The PDK used here is ASAP7 with modified .lib files: the timing, capacitance and power values were changed, while the .lef, .gds and wire RC files are unchanged. All results below are for the modified .lib, and differ from what the original PDK gives.

`src/rtl/regfile_pkg.sv`:
```
// Shared definitions for the clearable register file: FSM state encoding
// and the default word width / depth.
package regfile_pkg;

  typedef enum logic {
    IDLE  = 1'b0,
    SWEEP = 1'b1
  } state_t;

  localparam int N_DEFAULT     = 8;
  localparam int DEPTH_DEFAULT = 8;

endpackage

```
`src/rtl/regfile_clr.sv`:
```
// regfile_clr: DEPTH x N register file with two combinational read ports,
// one write port and a multi-cycle clear sweep that zeroes every entry and
// marks it valid, one entry per clock.
//
// Optional feature macro: REGFILE_BYPASS_EN
//   defined   -> write-first forwarding: a read of the address being written
//                in this cycle returns the incoming data with valid=1.
//   undefined -> read-first: reads show the pre-write contents until the edge.
//
// Handshake: enable and clear are single-cycle request strobes sampled on the
// rising edge of clock. There is no ready/acknowledge; busy=1 means every
// request presented in that cycle is dropped (no queuing), and busy=0 means
// a request is accepted at the next edge. clear wins over enable.
//
// dbg_state exposes the FSM state register for checkers.
module regfile_clr
  import regfile_pkg::*;
#(
  parameter int N     = N_DEFAULT,
  parameter int DEPTH = DEPTH_DEFAULT,
  parameter int AW    = $clog2(DEPTH)
) (
  input  logic          clock,
  input  logic          reset_n,
  input  logic [N-1:0]  in,
  input  logic [AW-1:0] addr1,
  input  logic [AW-1:0] addr2,
  input  logic [AW-1:0] addr3,
  input  logic          enable,
  input  logic          clear,
  output logic [N-1:0]  z1,
  output logic [N-1:0]  z2,
  output logic          v1,
  output logic          v2,
  output logic          busy,
  output logic          dbg_state
);

  // One extra bit so DEPTH itself (e.g. 256) is representable in compares.
  localparam logic [AW:0]   DEPTH_W = (AW+1)'(DEPTH);
  localparam logic [AW-1:0] LAST    = AW'(DEPTH - 1);

  state_t          state;
  logic [AW-1:0]   ptr;
  logic [DEPTH-1:0] valid;
  logic [N-1:0]    mem [DEPTH];

  logic            do_write;
  logic            in_range1;
  logic            in_range2;

  // A write lands only in IDLE, without a concurrent clear, to a real entry.
  assign do_write  = (state == IDLE) && enable && !clear && ({1'b0, addr3} < DEPTH_W);
  assign in_range1 = ({1'b0, addr1} < DEPTH_W);
  assign in_range2 = ({1'b0, addr2} < DEPTH_W);

  assign busy      = (state == SWEEP);
  assign dbg_state = state;

  // Control state: FSM, sweep pointer and valid bits; reset clears all of it.
  always_ff @(posedge clock or negedge reset_n) begin
    if (!reset_n) begin
      state <= IDLE;
      ptr   <= '0;
      valid <= '0;
    end else begin
      case (state)
        IDLE: begin
          if (clear) begin
            state <= SWEEP;
            ptr   <= '0;
          end else if (do_write) begin
            valid[addr3] <= 1'b1;
          end
        end
        SWEEP: begin
          valid[ptr] <= 1'b1;
          if (ptr == LAST) begin
            state <= IDLE;
            ptr   <= '0;
          end else begin
            ptr <= ptr + 1'b1;
          end
        end
        default: begin
          state <= IDLE;
          ptr   <= '0;
        end
      endcase
    end
  end

  // Data array: no reset so it can map onto RAM/LUT storage.
  always_ff @(posedge clock) begin
    if (state == SWEEP) begin
      mem[ptr] <= '0;
    end else if (do_write) begin
      mem[addr3] <= in;
    end
  end

  // Read port 1: invalid or out-of-range entries read as zero.
  always_comb begin
    z1 = '0;
    v1 = 1'b0;
    if (in_range1 && valid[addr1]) begin
      z1 = mem[addr1];
      v1 = 1'b1;
    end
`ifdef REGFILE_BYPASS_EN
    if (do_write && (addr3 == addr1)) begin
      z1 = in;
      v1 = 1'b1;
    end
`endif
  end

  // Read port 2: same rules as port 1.
  always_comb begin
    z2 = '0;
    v2 = 1'b0;
    if (in_range2 && valid[addr2]) begin
      z2 = mem[addr2];
      v2 = 1'b1;
    end
`ifdef REGFILE_BYPASS_EN
    if (do_write && (addr3 == addr2)) begin
      z2 = in;
      v2 = 1'b1;
    end
`endif
  end

endmodule

```
`config.mk`:
```
export PLATFORM = asap7
export DESIGN_NAME = regfile_clr
export DESIGN_NICKNAME = d
export VERILOG_FILES = /design/src/rtl/regfile_pkg.sv /design/src/rtl/regfile_clr.sv
export SDC_FILE = /design/constraint.sdc
export NUM_CORES = 1
export LEC_CHECK = 0
export BUFFER_PORTS_ARGS = -buffer_cell BUFx2_ASAP7_75t_R
export CORE_ASPECT_RATIO = 2
export CORE_MARGIN = 2
export CORE_UTILIZATION = 50
export CORNER = TC
export DETAILED_ROUTE_END_ITERATION = 6
export PLACE_DENSITY = 0.71
export SLEW_MARGIN = 10
export SYNTH_ARGS = -nofsm -noshare
export SYNTH_HDL_FRONTEND = slang
export SYNTH_SLANG_ARGS = --single-unit
export TC_NLDM_LIB_FILES = /design/modified/asap7sc7p5t_AO_RVT_TT_nldm_211120.lib /design/modified/asap7sc7p5t_INVBUF_RVT_TT_nldm_220122.lib /design/modified/asap7sc7p5t_OA_RVT_TT_nldm_211120.lib /design/modified/asap7sc7p5t_SIMPLE_RVT_TT_nldm_211120.lib /design/modified/asap7sc7p5t_SEQ_RVT_TT_nldm_220123.lib
```
`constraint.sdc`:
```
# times in ps, capacitances in fF
create_clock -name clock -period 320 [get_ports clock]
set_input_delay 80 -clock clock [delete_from_list [all_inputs] [get_ports clock]]
set_output_delay 80 -clock clock [all_outputs]
set_load 2 [all_outputs]
```
`asap7_excerpts/config.mk`:
```
# Excerpt of asap7/config.mk
# The design's config.mk overrides what is set with ?=.
export DONT_USE_CELLS          = *x1p*_ASAP7* *xp*_ASAP7*
export DONT_USE_CELLS          += SDF* ICG*
export IO_PLACER_H             ?= M4
export IO_PLACER_V             ?= M5
export PLACE_DENSITY ?= 0.60
export MIN_ROUTING_LAYER       ?= M2
export MIN_CLK_ROUTING_LAYER   ?= M4
export MAX_ROUTING_LAYER       ?= M7
```
`asap7_excerpts/tech.lef`:
```
# Excerpt of asap7/lef/asap7_tech_1x_201209.lef
LAYER M2
  TYPE ROUTING ;
  DIRECTION HORIZONTAL ;
  WIDTH 0.018 ;
  PITCH 0.045 0.036 ;
END M2
LAYER M3
  TYPE ROUTING ;
  DIRECTION VERTICAL ;
  PITCH 0.036 ;
  WIDTH 0.018 ;
END M3
LAYER M4
  TYPE ROUTING ;
  DIRECTION HORIZONTAL ;
  PITCH 0.048 ;
  WIDTH 0.024 ;
END M4
LAYER M5
  TYPE ROUTING ;
  DIRECTION VERTICAL ;
  PITCH 0.048 ;
  WIDTH 0.024 ;
END M5
LAYER M6
  TYPE ROUTING ;
  DIRECTION HORIZONTAL ;
  PITCH 0.064 ;
  WIDTH 0.032 ;
END M6
LAYER M7
  TYPE ROUTING ;
  DIRECTION VERTICAL ;
  PITCH 0.064 ;
  WIDTH 0.032 ;
  TYPE ROUTING ;
  DIRECTION VERTICAL ;
END M7
# Excerpt of asap7/lef/asap7sc7p5t_28_R_1x_220121a.lef
SITE asap7sc7p5t
  CLASS CORE ;
  SIZE 0.054 BY 0.270 ;
END asap7sc7p5t
```
`asap7_excerpts/setRC.tcl`:
```
# Excerpt of asap7/setRC.tcl
# Resistance in kohm and capacitance in fF, per um of wire. Final timing uses extracted values instead.
set_layer_rc -layer M2 -resistance 4.62311E-02 -capacitance 1.84542E-01
set_layer_rc -layer M3 -resistance 3.63251E-02 -capacitance 1.53955E-01
set_layer_rc -layer M4 -resistance 2.03083E-02 -capacitance 1.89434E-01
set_layer_rc -layer M5 -resistance 1.93005E-02 -capacitance 1.71593E-01
set_layer_rc -layer M6 -resistance 1.18619E-02 -capacitance 1.76146E-01
set_layer_rc -layer M7 -resistance 1.25311E-02 -capacitance 1.47030E-01
set_wire_rc -signal -resistance 3.23151E-02 -capacitance 1.73323E-01
set_wire_rc -clock -resistance 5.13971E-02 -capacitance 1.44549E-01
```
`asap7_excerpts/modified/cells.lib`:
```
/* Modified .lib (not the original ASAP7 values) */
/* Excerpt of the modified library that the flow read. It holds, for a selection of cell families,
   the type with the most total area after synthesis of run 1. Some cells of the worst setup path
   after synthesis of run 1 are included. Some of that path's arcs have their delay table, with only
   the index points near the path's slews and loads. Where several tables fit an arc's edges, the
   slowest sets its delay; tables that set no delay on this path are left out. The other tables are
   samples, cut to their first index points. All files have the units and conditions of the first.
   Everything else is left out. */
/* /design/modified/asap7sc7p5t_AO_RVT_TT_nldm_211120.lib (modified) */
library (asap7sc7p5t_AO_RVT_TT_nldm_211120) {
  delay_model : table_lookup;
  capacitive_load_unit (1,ff);
  leakage_power_unit : "1pW";
  time_unit : "1ps";
  voltage_unit : "1V";
  nom_voltage : 0.7;
  lu_table_template (delay_template_7x7_x1) {
    variable_1 : input_net_transition;
    variable_2 : total_output_net_capacitance;
  }
  cell (AO21x1_ASAP7_75t_R) {
    area : 0.08748;
    leakage_power () {
      value : 89.7864;
    }
    pin (Y) {
      direction : output;
      function : "(A1 * A2) + (B)";
      max_capacitance : 46.08;
      timing () {
        related_pin : "B";
        timing_sense : positive_unate;
        timing_type : combinational;
        when : "(!A1 * A2)";
        cell_fall (delay_template_7x7_x1) {
          index_1 ("5, 10");
          index_2 ("0.72, 1.44, 2.88");
          values ( \
            "15.3994, 17.6573, 21.5546", \
            "16.3232, 18.5813, 22.4763" \
          );
        }
      }
    }
    pin (A1) {
      direction : input;
      capacitance : 0.511543;
      rise_capacitance : 0.511543;
      fall_capacitance : 0.503681;
    }
    pin (A2) {
      direction : input;
      capacitance : 0.524418;
      rise_capacitance : 0.524418;
      fall_capacitance : 0.524041;
    }
    pin (B) {
      direction : input;
      capacitance : 0.525078;
      rise_capacitance : 0.519349;
      fall_capacitance : 0.525078;
    }
  }
}
/* /design/modified/asap7sc7p5t_INVBUF_RVT_TT_nldm_220122.lib (modified) */
library (asap7sc7p5t_INVBUF_RVT_TT_nldm_211120) {
  lu_table_template (delay_template_7x7_x1) {
    variable_1 : input_net_transition;
    variable_2 : total_output_net_capacitance;
  }
  cell (BUFx2_ASAP7_75t_R) {
    area : 0.0729;
    leakage_power () {
      value : 83.2199;
    }
    pin (Y) {
      direction : output;
      function : "A";
      max_capacitance : 92.16;
      timing () {
        related_pin : "A";
        timing_sense : positive_unate;
        timing_type : combinational;
        cell_fall (delay_template_7x7_x1) {
          index_1 ("10, 20");
          index_2 ("2.88, 5.76, 11.52");
          values ( \
            "16.4895, 20.2266, 27.0984", \
            "19.0416, 22.731, 29.6753" \
          );
        }
      }
    }
    pin (A) {
      direction : input;
      capacitance : 0.560993;
      rise_capacitance : 0.560993;
      fall_capacitance : 0.560941;
    }
  }
  cell (BUFx3_ASAP7_75t_R) {
    area : 0.08748;
    pin (Y) {
      direction : output;
      function : "A";
      max_capacitance : 92.16;
      timing () {
        related_pin : "A";
        timing_sense : positive_unate;
        timing_type : combinational;
        cell_fall (delay_template_7x7_x1) {
          index_1 ("5, 10, 20");
          index_2 ("5.76, 11.52, 23.04");
          values ( \
            "16.064, 20.7855, 29.795", \
            "17.2698, 22.0073, 31.0225", \
            "19.8607, 24.478, 33.4849" \
          );
        }
      }
    }
    pin (A) {
      direction : input;
      capacitance : 0.661069;
      rise_capacitance : 0.661069;
      fall_capacitance : 0.661044;
    }
  }
  cell (INVx1_ASAP7_75t_R) {
    area : 0.04374;
    leakage_power () {
      value : 29.1605;
    }
    pin (Y) {
      direction : output;
      function : "!A";
      max_capacitance : 46.08;
      timing () {
        related_pin : "A";
        timing_sense : negative_unate;
        timing_type : combinational;
        cell_rise (delay_template_7x7_x1) {
          index_1 ("5, 10");
          index_2 ("0.72, 1.44, 2.88");
          values ( \
            "4.28243, 6.10158, 9.65681", \
            "5.3936, 7.20186, 10.734" \
          );
        }
      }
    }
    pin (A) {
      direction : input;
      capacitance : 0.725316;
      rise_capacitance : 0.725316;
      fall_capacitance : 0.724987;
    }
  }
}
/* /design/modified/asap7sc7p5t_OA_RVT_TT_nldm_211120.lib (modified) */
library (asap7sc7p5t_OA_RVT_TT_nldm_211120) {
  lu_table_template (delay_template_7x7_x1) {
    variable_1 : input_net_transition;
    variable_2 : total_output_net_capacitance;
  }
  power_lut_template (power_template_7x7_x1) {
    variable_1 : input_transition_time;
    variable_2 : total_output_net_capacitance;
  }
  cell (OA211x2_ASAP7_75t_R) {
    area : 0.11664;
    pin (Y) {
      direction : output;
      function : "(A1 * B * C) + (A2 * B * C)";
      max_capacitance : 92.16;
      timing () {
        related_pin : "A1";
        timing_sense : positive_unate;
        timing_type : combinational;
        cell_fall (delay_template_7x7_x1) {
          index_1 ("5, 10");
          index_2 ("1.44, 2.88");
          values ( \
            "21.8687, 24.6022", \
            "22.7036, 25.4166" \
          );
        }
      }
      timing () {
        related_pin : "A2";
        timing_sense : positive_unate;
        timing_type : combinational;
        cell_fall (delay_template_7x7_x1) {
          index_1 ("10, 20");
          index_2 ("1.44, 2.88");
          values ( \
            "22.692, 25.4235", \
            "24.6975, 27.4259" \
          );
        }
      }
    }
    pin (A1) {
      direction : input;
      capacitance : 0.497854;
      rise_capacitance : 0.492785;
      fall_capacitance : 0.497854;
    }
    pin (A2) {
      direction : input;
      capacitance : 0.527246;
      rise_capacitance : 0.526984;
      fall_capacitance : 0.527246;
    }
    pin (B) {
      direction : input;
      capacitance : 0.401688;
      rise_capacitance : 0.401688;
      fall_capacitance : 0.3953;
    }
    pin (C) {
      direction : input;
      capacitance : 0.412543;
      rise_capacitance : 0.412543;
      fall_capacitance : 0.403773;
    }
  }
  cell (OAI21x1_ASAP7_75t_R) {
    area : 0.11664;
    leakage_power () {
      value : 113.469;
    }
    pin (Y) {
      direction : output;
      function : "(!A1 * !A2) + (!B)";
      max_capacitance : 46.08;
      internal_power () {
        related_pin : "B";
        when : "(!A1 * A2)";
        rise_power (power_template_7x7_x1) {
          index_1 ("5, 10, 20");
          index_2 ("0.72, 1.44");
          values ( \
            "0.377418, 0.381471", \
            "0.366424, 0.373766", \
            "0.361647, 0.363793" \
          );
        }
      }
    }
    pin (A1) {
      direction : input;
      capacitance : 1.13465;
      rise_capacitance : 1.13465;
      fall_capacitance : 1.11899;
    }
    pin (A2) {
      direction : input;
      capacitance : 0.971547;
      rise_capacitance : 0.971547;
      fall_capacitance : 0.97147;
    }
    pin (B) {
      direction : input;
      capacitance : 1.2757;
      rise_capacitance : 1.27352;
      fall_capacitance : 1.2757;
    }
  }
}
/* /design/modified/asap7sc7p5t_SIMPLE_RVT_TT_nldm_211120.lib (modified) */
library (asap7sc7p5t_SIMPLE_RVT_TT_nldm_211120) {
  lu_table_template (delay_template_7x7_x1) {
    variable_1 : input_net_transition;
    variable_2 : total_output_net_capacitance;
  }
  power_lut_template (power_template_7x7_x1) {
    variable_1 : input_transition_time;
    variable_2 : total_output_net_capacitance;
  }
  cell (AND2x2_ASAP7_75t_R) {
    area : 0.08748;
    leakage_power () {
      value : 115.335;
    }
    pin (Y) {
      direction : output;
      function : "(A * B)";
      max_capacitance : 92.16;
      timing () {
        related_pin : "A";
        timing_sense : positive_unate;
        timing_type : combinational;
        cell_rise (delay_template_7x7_x1) {
          index_1 ("5, 10, 20");
          index_2 ("1.44, 2.88");
          values ( \
            "16.4821, 19.5214", \
            "17.5095, 20.5397", \
            "19.4677, 22.4926" \
          );
        }
      }
    }
    pin (A) {
      direction : input;
      capacitance : 0.439827;
      rise_capacitance : 0.439827;
      fall_capacitance : 0.427794;
    }
    pin (B) {
      direction : input;
      capacitance : 0.478953;
      rise_capacitance : 0.478683;
      fall_capacitance : 0.478953;
    }
  }
  cell (NAND2x1_ASAP7_75t_R) {
    area : 0.08748;
    leakage_power () {
      value : 43.793;
    }
    pin (Y) {
      direction : output;
      function : "(!A) + (!B)";
      max_capacitance : 46.08;
      timing () {
        related_pin : "A";
        timing_sense : negative_unate;
        timing_type : combinational;
        cell_rise (delay_template_7x7_x1) {
          index_1 ("5, 10, 20");
          index_2 ("0.72, 1.44");
          values ( \
            "6.74512, 8.67185", \
            "7.86013, 9.8501", \
            "10.238, 12.1904" \
          );
        }
      }
      internal_power () {
        related_pin : "B";
        rise_power (power_template_7x7_x1) {
          index_1 ("5, 10, 20");
          index_2 ("0.72, 1.44, 2.88");
          values ( \
            "0.242369, 0.25201, 0.259819", \
            "0.232834, 0.240388, 0.249125", \
            "0.223401, 0.229149, 0.237855" \
          );
        }
      }
    }
    pin (A) {
      direction : input;
      capacitance : 1.13871;
      rise_capacitance : 1.13871;
      fall_capacitance : 1.09707;
    }
    pin (B) {
      direction : input;
      capacitance : 1.13888;
      rise_capacitance : 1.13717;
      fall_capacitance : 1.13888;
    }
  }
  cell (NOR2x2_ASAP7_75t_R) {
    area : 0.1458;
    leakage_power () {
      value : 91.9106;
    }
    pin (Y) {
      direction : output;
      function : "(!A * !B)";
      max_capacitance : 92.16;
      timing () {
        related_pin : "A";
        timing_sense : negative_unate;
        timing_type : combinational;
        cell_rise (delay_template_7x7_x1) {
          index_1 ("5, 10");
          index_2 ("1.44, 2.88, 5.76");
          values ( \
            "8.10527, 10.5912, 15.4821", \
            "9.40143, 11.9034, 16.8188" \
          );
        }
      }
    }
    pin (A) {
      direction : input;
      capacitance : 2.56795;
      rise_capacitance : 2.47731;
      fall_capacitance : 2.56795;
    }
    pin (B) {
      direction : input;
      capacitance : 2.7276;
      rise_capacitance : 2.7276;
      fall_capacitance : 2.71788;
    }
  }
  cell (OR4x1_ASAP7_75t_R) {
    area : 0.10206;
    leakage_power () {
      value : 39.9721;
    }
    pin (Y) {
      direction : output;
      function : "(A) + (B) + (C) + (D)";
      max_capacitance : 46.08;
      timing () {
        related_pin : "A";
        timing_sense : positive_unate;
        timing_type : combinational;
        cell_rise (delay_template_7x7_x1) {
          index_1 ("5, 10, 20");
          index_2 ("0.72, 1.44, 2.88");
          values ( \
            "7.01818, 8.61234, 11.6403", \
            "7.89953, 9.48615, 12.5169", \
            "9.41528, 11.0028, 14.0376" \
          );
        }
      }
    }
    pin (A) {
      direction : input;
      capacitance : 0.524634;
      rise_capacitance : 0.524634;
      fall_capacitance : 0.521398;
    }
    pin (B) {
      direction : input;
      capacitance : 0.485632;
      rise_capacitance : 0.476145;
      fall_capacitance : 0.485632;
    }
    pin (C) {
      direction : input;
      capacitance : 0.482044;
      rise_capacitance : 0.472586;
      fall_capacitance : 0.482044;
    }
    pin (D) {
      direction : input;
      capacitance : 0.499164;
      rise_capacitance : 0.488217;
      fall_capacitance : 0.499164;
    }
  }
  cell (TIEHIx1_ASAP7_75t_R) {
    area : 0.04374;
    leakage_power () {
      value : 0.429648;
    }
    pin (H) {
      direction : output;
      function : "1";
    }
  }
  cell (XOR2x2_ASAP7_75t_R) {
    area : 0.16038;
    leakage_power () {
      value : 153.149;
    }
    pin (Y) {
      direction : output;
      function : "(A * !B) + (!A * B)";
      max_capacitance : 92.16;
      timing () {
        related_pin : "A";
        timing_sense : positive_unate;
        timing_type : combinational;
        when : "!B";
        cell_rise (delay_template_7x7_x1) {
          index_1 ("5, 10, 20");
          index_2 ("1.44, 2.88, 5.76");
          values ( \
            "21.9495, 25.672, 32.0518", \
            "23.0989, 26.8189, 33.1986", \
            "25.2302, 28.9328, 35.2903" \
          );
        }
      }
    }
    pin (A) {
      direction : input;
      capacitance : 1.13263;
      rise_capacitance : 1.03215;
      fall_capacitance : 1.13263;
    }
    pin (B) {
      direction : input;
      capacitance : 1.1956;
      rise_capacitance : 1.1956;
      fall_capacitance : 1.18613;
    }
  }
}
/* /design/modified/asap7sc7p5t_SEQ_RVT_TT_nldm_220123.lib (modified) */
library (asap7sc7p5t_SEQ_RVT_TT_nldm_220123) {
  lu_table_template (delay_template_7x7) {
    variable_1 : input_net_transition;
    variable_2 : total_output_net_capacitance;
  }
  power_lut_template (passive_power_template_7x1) {
    variable_1 : input_transition_time;
  }
  cell (DFFHQNx1_ASAP7_75t_R) {
    area : 0.2916;
    leakage_power () {
      value : 156.221;
    }
    pin (QN) {
      direction : output;
      function : "IQN";
      max_capacitance : 46.08;
      timing () {
        related_pin : "CLK";
        timing_sense : non_unate;
        timing_type : rising_edge;
        cell_rise (delay_template_7x7) {
          index_1 ("5, 10, 20");
          index_2 ("0.72, 1.44, 2.88");
          values ( \
            "33.2888, 36.7485, 42.3834", \
            "34.514, 37.9777, 43.6137", \
            "36.8274, 40.2921, 45.9275" \
          );
        }
      }
    }
    pin (CLK) {
      direction : input;
      capacitance : 0.484231;
      rise_capacitance : 0.483956;
      fall_capacitance : 0.484231;
      internal_power () {
        when : "(!D * !QN)";
        fall_power (passive_power_template_7x1) {
          index_1 ("5, 10, 20");
          values ( \
            "0.763203, 0.758639, 0.750793" \
          );
        }
      }
    }
    pin (D) {
      direction : input;
      capacitance : 0.569998;
      rise_capacitance : 0.569998;
      fall_capacitance : 0.56682;
    }
    ff (IQN,IQNN) {
      clocked_on : "CLK";
      next_state : "!D";
    }
  }
}
```
Results with the modified .lib:
## Use of the excerpt's cells after synthesis of run 1

Cells by type:

| cell | number | area (um^2) |
|---|---|---|
| DFFHQNx1 | 64 | 18.662 |
| NAND2x1 | 78 | 6.823 |
| OAI21x1 | 58 | 6.765 |
| OA211x2 | 56 | 6.532 |
| OR4x1 | 30 | 3.062 |
| AO21x1 | 34 | 2.974 |
| INVx1 | 63 | 2.756 |
| BUFx2 | 26 | 1.895 |
| BUFx3 | 11 | 0.962 |
| AND2x2 | 7 | 0.612 |
| NOR2x2 | 4 | 0.583 |
| XOR2x2 | 1 | 0.160 |
| TIEHIx1 | 1 | 0.044 |
| types not in the excerpt (15) | 133 | 17.686 |
| total | 566 | 69.517 |

## Worst setup path after synthesis of run 1, arc by arc

No wires, ideal clock.

| launch | value |
|---|---|
| kind | in2out |
| arrival at the input port | 80.0 ps |

Arcs:

| cell | timing arc | edge in and out | input transition (ps) | fanout | load (fF) | cell delay (ps) |
|---|---|---|---|---|---|---|
| BUFx3 | A to Y | fall to fall | 0.0 | 10 | 9.18 | 17.6 |
| BUFx2 | A to Y | fall to fall | 17.7 | 10 | 5.83 | 22.2 |
| OA211x2 | A2 to Y | fall to fall | 17.0 | 1 | 0.53 | 22.4 |
| AO21x1 | B to Y | fall to fall | 8.6 | 1 | 0.50 | 15.4 |
| OA211x2 | A1 to Y | fall to fall | 6.6 | 1 | 2.00 | 23.2 |

| end of the path | value |
|---|---|
| arrival | 180.8 ps |
| required time | 240.0 ps |
| slack | 59.2 ps |

Results with the modified .lib:
==> results.toml, run 1 <==
[power_and_ir_drop]
power.static_leakage_nw = 45.5
p_per_area_nw_per_um2 = 15100
max-vdd-ir-drop_uv = 4500

[floorplanning]
die_w_um = 12.3
chipHeight_um = 20.7
effective_utilization_at_floorplan_pct = 51.1
io_pins = 41
fp.dieArea_um2 = 255
core_region_area_um2 = 136
row_count = 61

[timing]
clock.fmax_ghz = 3.21
setup_violations = 0
grt_setup_unrepaired = "false"
finalMaxSlewViolations = 0
hold-worst-slack_ps = 35.9
worst_pin_slew_ps = 117
timing.slew.headroom_pct = 63.6
timing_hold_violations_final = 0
timing.setup.tns_ps = 0
final.min_clock_period_ps = 311
finClkSkew_ps = 3.29
post-route-period-util_pct = 97.3

[critical_path]
worst_setup_path_start_kind = "primary input"
worst_setup_path_end_kind = "output pin"
critical_path_class = "primary input to output pin"
crit_required_ps = 240
path_max_fanout = 46
critical_path_arrival_ps = 231
r2r.worst_path.cells = 4

[clock_network]
postCtsSetupBuffers = 0
numClockSinks = 76
worstSkewPairLatency_ps = 45
ctsLongestPathBuffers = 2
tritoncts_clock_tree = "done"
cts_resized = 0
htree_levels = 3
cts.reportedPaths.clkPinSlew_ps = 18
postCtsHoldBufs = 0
cts_root_buf = "BUFx4"
cts_made_buffers = 9

[grt]
global_route.usage.m4_pct = 1.54
grt_pass1_vias = 4925
grt.busiest_layer = "M3"
grt_use_total_pct = 8.26
grt_use_m2_pct = 14.4
use_m3_pct = 18.6
grt.overflow.total = 0
maximum_number_of_pins_on_one_net_before_global_route_repair = 47
wire_length_of_the_first_global_routing_pass_mm = 2.63

[logic_synthesis]
yosys.cell_types.count = 28
synth-seq-area-share_pct = 33.4
yosysWarningCount = 1
post-synth-top-area-fraction_pct = 26.8
ys_top_cells_by_area = "DFFHQNx1 27%, NAND2x1 9.8%, OAI21x1 9.7%"
avg_inst_size_synth_um2 = 0.123
yosys.area.top_type = "DFFHQNx1"
synth_most_common_cell = "NAND2x1"
yosys_most_used_dff = "DFFHQNx1"
synth_area_um2 = 69.5
yosys-top-cells-count = "78 x NAND2x1, 64 x DFFHQNx1, 63 x INVx1"
synthArstFlopShare_pct = 15.8
synth.ff_latch_count = 76
post_synthesis_cells = 566

[route]
routedWlPerCell_um = 2.44
route.final.wire_length_mm = 1.76
drtIter0Drc = 209
postRouteAntennaNets = 0
m3RoutedLength_um = 950
drc = 0
drtPass1Iterations = 4
wl_m4_um = 118
vias_per_cell = 7.38
route.vias.total = 5323
wire_length_the_detailed_router_placed_on_m2_um = 531

[layout]
syn2layout_area_growth_pct = 8.60
antenna_fix_cells = 0
final_layout_size_suffix_gt1_share_pct = 31.4
n_fill_cell = 785
design.final.nets = 615

[placed_design]
post-dp-hpwl_mm = 1.45
numPortBuffers = 40
rd_place_congestion = 0.641

[status]
outcome = "finished clean"

[job]
drv.max_cap_violation_count = 0

[hold_path]
hp-class = "flip-flop to flip-flop"
worst_hold_path.num_cells = 1
## metrics by stage
stage | setup slack, ps | utilization, % | cell area, um^2 | cells | power, W
after floorplan | 59.2 | - | 70.0 | 577 | 0.000921
after global placement | 20.6 | 54.1 | 73.6 | 705 | 0.000948
after detailed placement | 20.0 | 54.1 | 73.6 | 705 | 0.000954
after CTS | 19.6 | 55.5 | 75.5 | 721 | 0.00114
after global routing | 12.5 | 55.5 | 75.5 | 721 | 0.00117
final | 8.64 | 55.5 | 75.5 | 721 | 0.00114
## cell families (layout without fill, tap and decap cells)
family	after synthesis	after routing	synth area share, %
xor+xnor	1	1	0.231
buf+inv	108	130	9.54
other cells	1	12	0.0629
simple gates	166	166	21.9
compound gates	214	214	34.9
flops	76	76	33.4
## per-layer routing
| metal | vias to the layer above | part of all wire [%] |
|---|---|---|
| M1 | 2053 | - |
| M6 | 2 | 0 |
| M3 | 331 | 54 |
| M4 | 67 | 6.7 |
| M2 | 2868 | 30 |
| M5 | 2 | 8.5 |
| M7 | - | 0.40 |
## final timing paths
path	from	endpoint	slack (ps)
max in group asynchronous	reset_n	valid[2]$_DFFE_PN0P_	268
min in group asynchronous	reset_n	valid[7]$_DFFE_PN0P_	37
worst max-delay path	addr1[0]	z1[2]	9
worst min register to register	mem[4][2]$_DFFE_PP_	mem[4][2]$_DFFE_PP_	36
worst max register to register	busy$_DFF_PN0_	valid[4]$_DFFE_PN0P_	111
worst min-delay path	mem[4][2]$_DFFE_PP_	mem[4][2]$_DFFE_PP_	36
## cell type report
cell class / count / area [um^2] / area share, %
clock inverter: 4 / 0.321 / 0.425
timing repair buffer: 48 / 3.79 / 5.02
multi-input combinational: 381 / 39.6 / 52.5
tap: 122 / 3.56 / 4.71
clock buffer: 12 / 1.53 / 2.03
inverter: 66 / 2.93 / 3.88
sequential: 76 / 23.2 / 30.7
tie: 12 / 0.525 / 0.695
## power by group
part           internal [W]  switching [W]
clock network     0.0000922       0.000106
logic              0.000159       0.000236
registers          0.000487      0.0000592
total              0.000739       0.000401
## critical path: stages
cell     delay [ps]
BUFx2            13
BUFx6f           17
OA21x2           35
AO21x1           16
OA211x2          21
BUFx2            15
## cell usage in the layout, fill, tap and decap left out
| cell | count |
|---|---|
| NAND2x1 | 78 |
| DFFHQNx1 | 64 |
| INVx1 | 63 |
| OAI21x1 | 58 |
| OA211x2 | 56 |
| BUFx2 | 40 |
| OA21x2 | 34 |
| AO21x1 | 34 |
| OR3x1 | 31 |
| OR4x1 | 30 |
| AO221x1 | 16 |
| DFFASRHQNx1 | 12 |
| TIEHIx1 | 12 |
| BUFx4 | 9 |
| OR2x2 | 8 |
| AO22x2 | 8 |
| AND2x2 | 7 |
| BUFx3 | 5 |
| NOR2x1 | 4 |
| AOI21x1 | 4 |
| NOR2x2 | 4 |
| INVx2 | 3 |
| OA33x2 | 3 |
| AND3x1 | 3 |
| INVx3 | 3 |
| BUFx6f | 3 |
| XOR2x2 | 1 |
| AND4x1 | 1 |
| AO32x1 | 1 |
| BUFx16f | 1 |
| BUFx4f | 1 |
| BUFx8 | 1 |
| INVx5 | 1 |
## registers in the layout, indices dropped and copies added (netlist names)
register  cells
mem          64
busy          1
valid         8
ptr           3
(Power assumes the default switching activity.)
==> run 2, diff against run 1 <==
--- a/config.mk
+++ b/config.mk
@@ -5,6 +5,7 @@
 export SDC_FILE = /design/constraint.sdc
 export NUM_CORES = 1
 export LEC_CHECK = 0
+export ABC_AREA = 1
 export BUFFER_PORTS_ARGS = -buffer_cell BUFx2_ASAP7_75t_R
 export CORE_ASPECT_RATIO = 2
 export CORE_MARGIN = 2
Results with the modified .lib:
==> results.toml, run 2 <==
[status]
outcome = "finished clean"

[route]
drtPass1Iterations = 2
m3RoutedLength_um = 977
wl_m4_um = 107
drc = 0
routedWlPerCell_um = 2.00
wire_length_the_detailed_router_placed_on_m2_um = 561
drtIter0Drc = 111
vias_per_cell = 6.38
postRouteAntennaNets = 0
route.vias.total = 5406
route.final.wire_length_mm = 1.70

[floorplanning]
fp.dieArea_um2 = 281
die_w_um = 12.9
io_pins = 41
row_count = 65
core_region_area_um2 = 154
effective_utilization_at_floorplan_pct = 51.3
chipHeight_um = 21.8

[grt]
grt_use_m2_pct = 13.7
grt_pass1_vias = 5199
global_route.usage.m4_pct = 1.97
maximum_number_of_pins_on_one_net_before_global_route_repair = 39
grt.overflow.total = 0
wire_length_of_the_first_global_routing_pass_mm = 2.66
grt_use_total_pct = 7.44
grt.busiest_layer = "M3"
use_m3_pct = 17.6

[timing]
post-route-period-util_pct = 94.0
timing.slew.headroom_pct = 60.0
clock.fmax_ghz = 3.33
setup_violations = 0
timing_hold_violations_final = 0
final.min_clock_period_ps = 301
grt_setup_unrepaired = "false"
finalMaxSlewViolations = 0
worst_pin_slew_ps = 128
timing.setup.tns_ps = 0
finClkSkew_ps = 3.27

[layout]
antenna_fix_cells = 0
multi_input_comb_area_um2 = 48.1
final_core_utilization_pct = 55.6
max_flop_register = "mem"
design.final.nets = 733
mostFrequentLayoutCell = "NAND2x1"
commonest_cells_after_routing_fill_and_taps_aside = "174 x NAND2x1, 85 x OR2x2, 85 x OAI21x1"
final_layout_size_suffix_gt1_share_pct = 25.2
reg_top3 = "mem (64), valid (8), ptr (3)"
final-seq-area_um2 = 23.2
syn2layout_area_growth_pct = 8.35
largest_register_ffs = 64
n_fill_cell = 864

[clock_network]
postCtsSetupBuffers = 0
cts_root_buf = "BUFx4"
htree_levels = 3
cts_resized = 0
ctsLongestPathBuffers = 2
postCtsHoldBufs = 0
worstSkewPairLatency_ps = 45
tritoncts_clock_tree = "done"
numClockSinks = 76
cts_made_buffers = 9
cts.reportedPaths.clkPinSlew_ps = 18

[logic_synthesis]
yosys.area.top_type = "DFFHQNx1"
yosysWarningCount = 1
synth_most_common_cell = "NAND2x1"
yosys-top-cells-count = "174 x NAND2x1, 85 x OAI21x1, 85 x OR2x2"
post_synthesis_cells = 672
post-synth-top-area-fraction_pct = 23.5
avg_inst_size_synth_um2 = 0.118
synth.ff_latch_count = 76
synth-seq-area-share_pct = 29.3
synth_area_um2 = 79.3
yosys.cell_types.count = 24
synthArstFlopShare_pct = 15.8
ys_top_cells_by_area = "DFFHQNx1 24%, NAND2x1 19%, OAI21x1 13%"
yosys_most_used_dff = "DFFHQNx1"

[hold_path]
worst_hold_path.num_cells = 1
hp-class = "flip-flop to flip-flop"

[critical_path]
critical_path.cell_chain = "BUFx2, BUFx6f, NAND2x1, AOI21x1, OAI21x1, AOI22x1, BUFx2"
timing.critical_path.slowest_stage_cell = "NAND2x1"
most_common_cell_type_on_the_critical_path = "BUFx2"
r2r.worst_path.cells = 3
critical_path_arrival_ps = 221
crit_path_max_incr_delay_ps = 22
timing.critical_path.depth = 7
critical_path_class = "primary input to output pin"
crit_required_ps = 240
worst_setup_path_start_kind = "primary input"
cpLargestDelayFamily = "buffers and inverters"
path_max_fanout = 38
critical_path_buf_inv_count = 3
worst_setup_path_end_kind = "output pin"

[power_and_ir_drop]
power.static_leakage_nw = 49.6
max-vdd-ir-drop_uv = 3650
p_per_area_nw_per_um2 = 14900
fin_total_pwr_w = 0.00128

[placed_design]
post-dp-hpwl_mm = 1.42
numPortBuffers = 40
rd_place_congestion = 0.603

[job]
drv.max_cap_violation_count = 0
run 2: cell count changes in the layout (fill, tap and decap cells not counted), moves of 9 or more:
cell	previous run	this run
AO21x1	34	0
AO221x1	16	0
AOI21x1	4	79
AOI22x1	0	17
NAND2x1	78	174
NAND2x2	0	9
OA211x2	56	0
OA21x2	34	4
OAI21x1	58	85
OR2x2	8	85
OR3x1	31	14
OR4x1	30	7
run 2: layer usage:
layer	up-vias	part of all wire (%)
M6	2	0
M5	2	2.7
M3	212	58
M2	2951	33
M7	-	0.18
M1	2199	-
M4	40	6.3
run 2: per-stage QoR:
stage | hold slack [ps] | worst slack, ps | std cells | instance area, um^2
3_5_place_dp | 36.0 | 28.4 | 831 | 84.1
5_1_grt | 32.6 | 20.7 | 847 | 85.9
3_3_place_gp | 35.8 | 32.4 | 831 | 84.1
2_1_floorplan | 34.9 | 70.7 | 683 | 79.8
6_report | 35.6 | 19.3 | 847 | 85.9
4_1_cts | 34.9 | 28.4 | 847 | 85.9
run 2: cells by family (layout without fill, tap and decap cells):
group	Yosys count	in the layout	share of synthesized area (%)
AND/OR/NAND/NOR	290	290	32.8
AO/OA/AOI/OAI	186	186	27.9
buffers and inverters	119	153	9.95
flip-flops	76	76	29.3
other	1	12	0.0552
run 2: layout make-up:
class / instances / share of cell area [%]
Clock inverter: 4 / 0.356
Tie cell: 12 / 0.611
Multi-Input combinational cell: 476 / 56.0
Tap cell: 130 / 4.41
Timing Repair Buffer: 54 / 5.23
Clock buffer: 12 / 1.78
Inverter: 83 / 4.55
Sequential cell: 76 / 27.0
run 2: worst paths after layout:
kind	from	to	slack [ps]
setup / recovery	addr1[0]	z1[0]	19
hold / removal	mem[3][1]$_DFFE_PP_	mem[3][1]$_DFFE_PP_	36
setup reg to reg	busy$_DFF_PN0_	valid[2]$_DFFE_PN0P_	99
hold reg to reg	mem[3][1]$_DFFE_PP_	mem[3][1]$_DFFE_PP_	36
max in group asynchronous	reset_n	valid[6]$_DFFE_PN0P_	269
min in group asynchronous	reset_n	ptr[0]$_DFFE_PN0P_	36
run 2: report_power, final:
| group | internal, W | leakage [nW] | switching, W |
|---|---|---|---|
| clock | 0.0000913 | 1.39 | 0.000107 |
| combinational | 0.000187 | 37.0 | 0.000306 |
| sequential | 0.000527 | 11.2 | 0.0000589 |
| total | 0.000806 | 49.6 | 0.000471 |
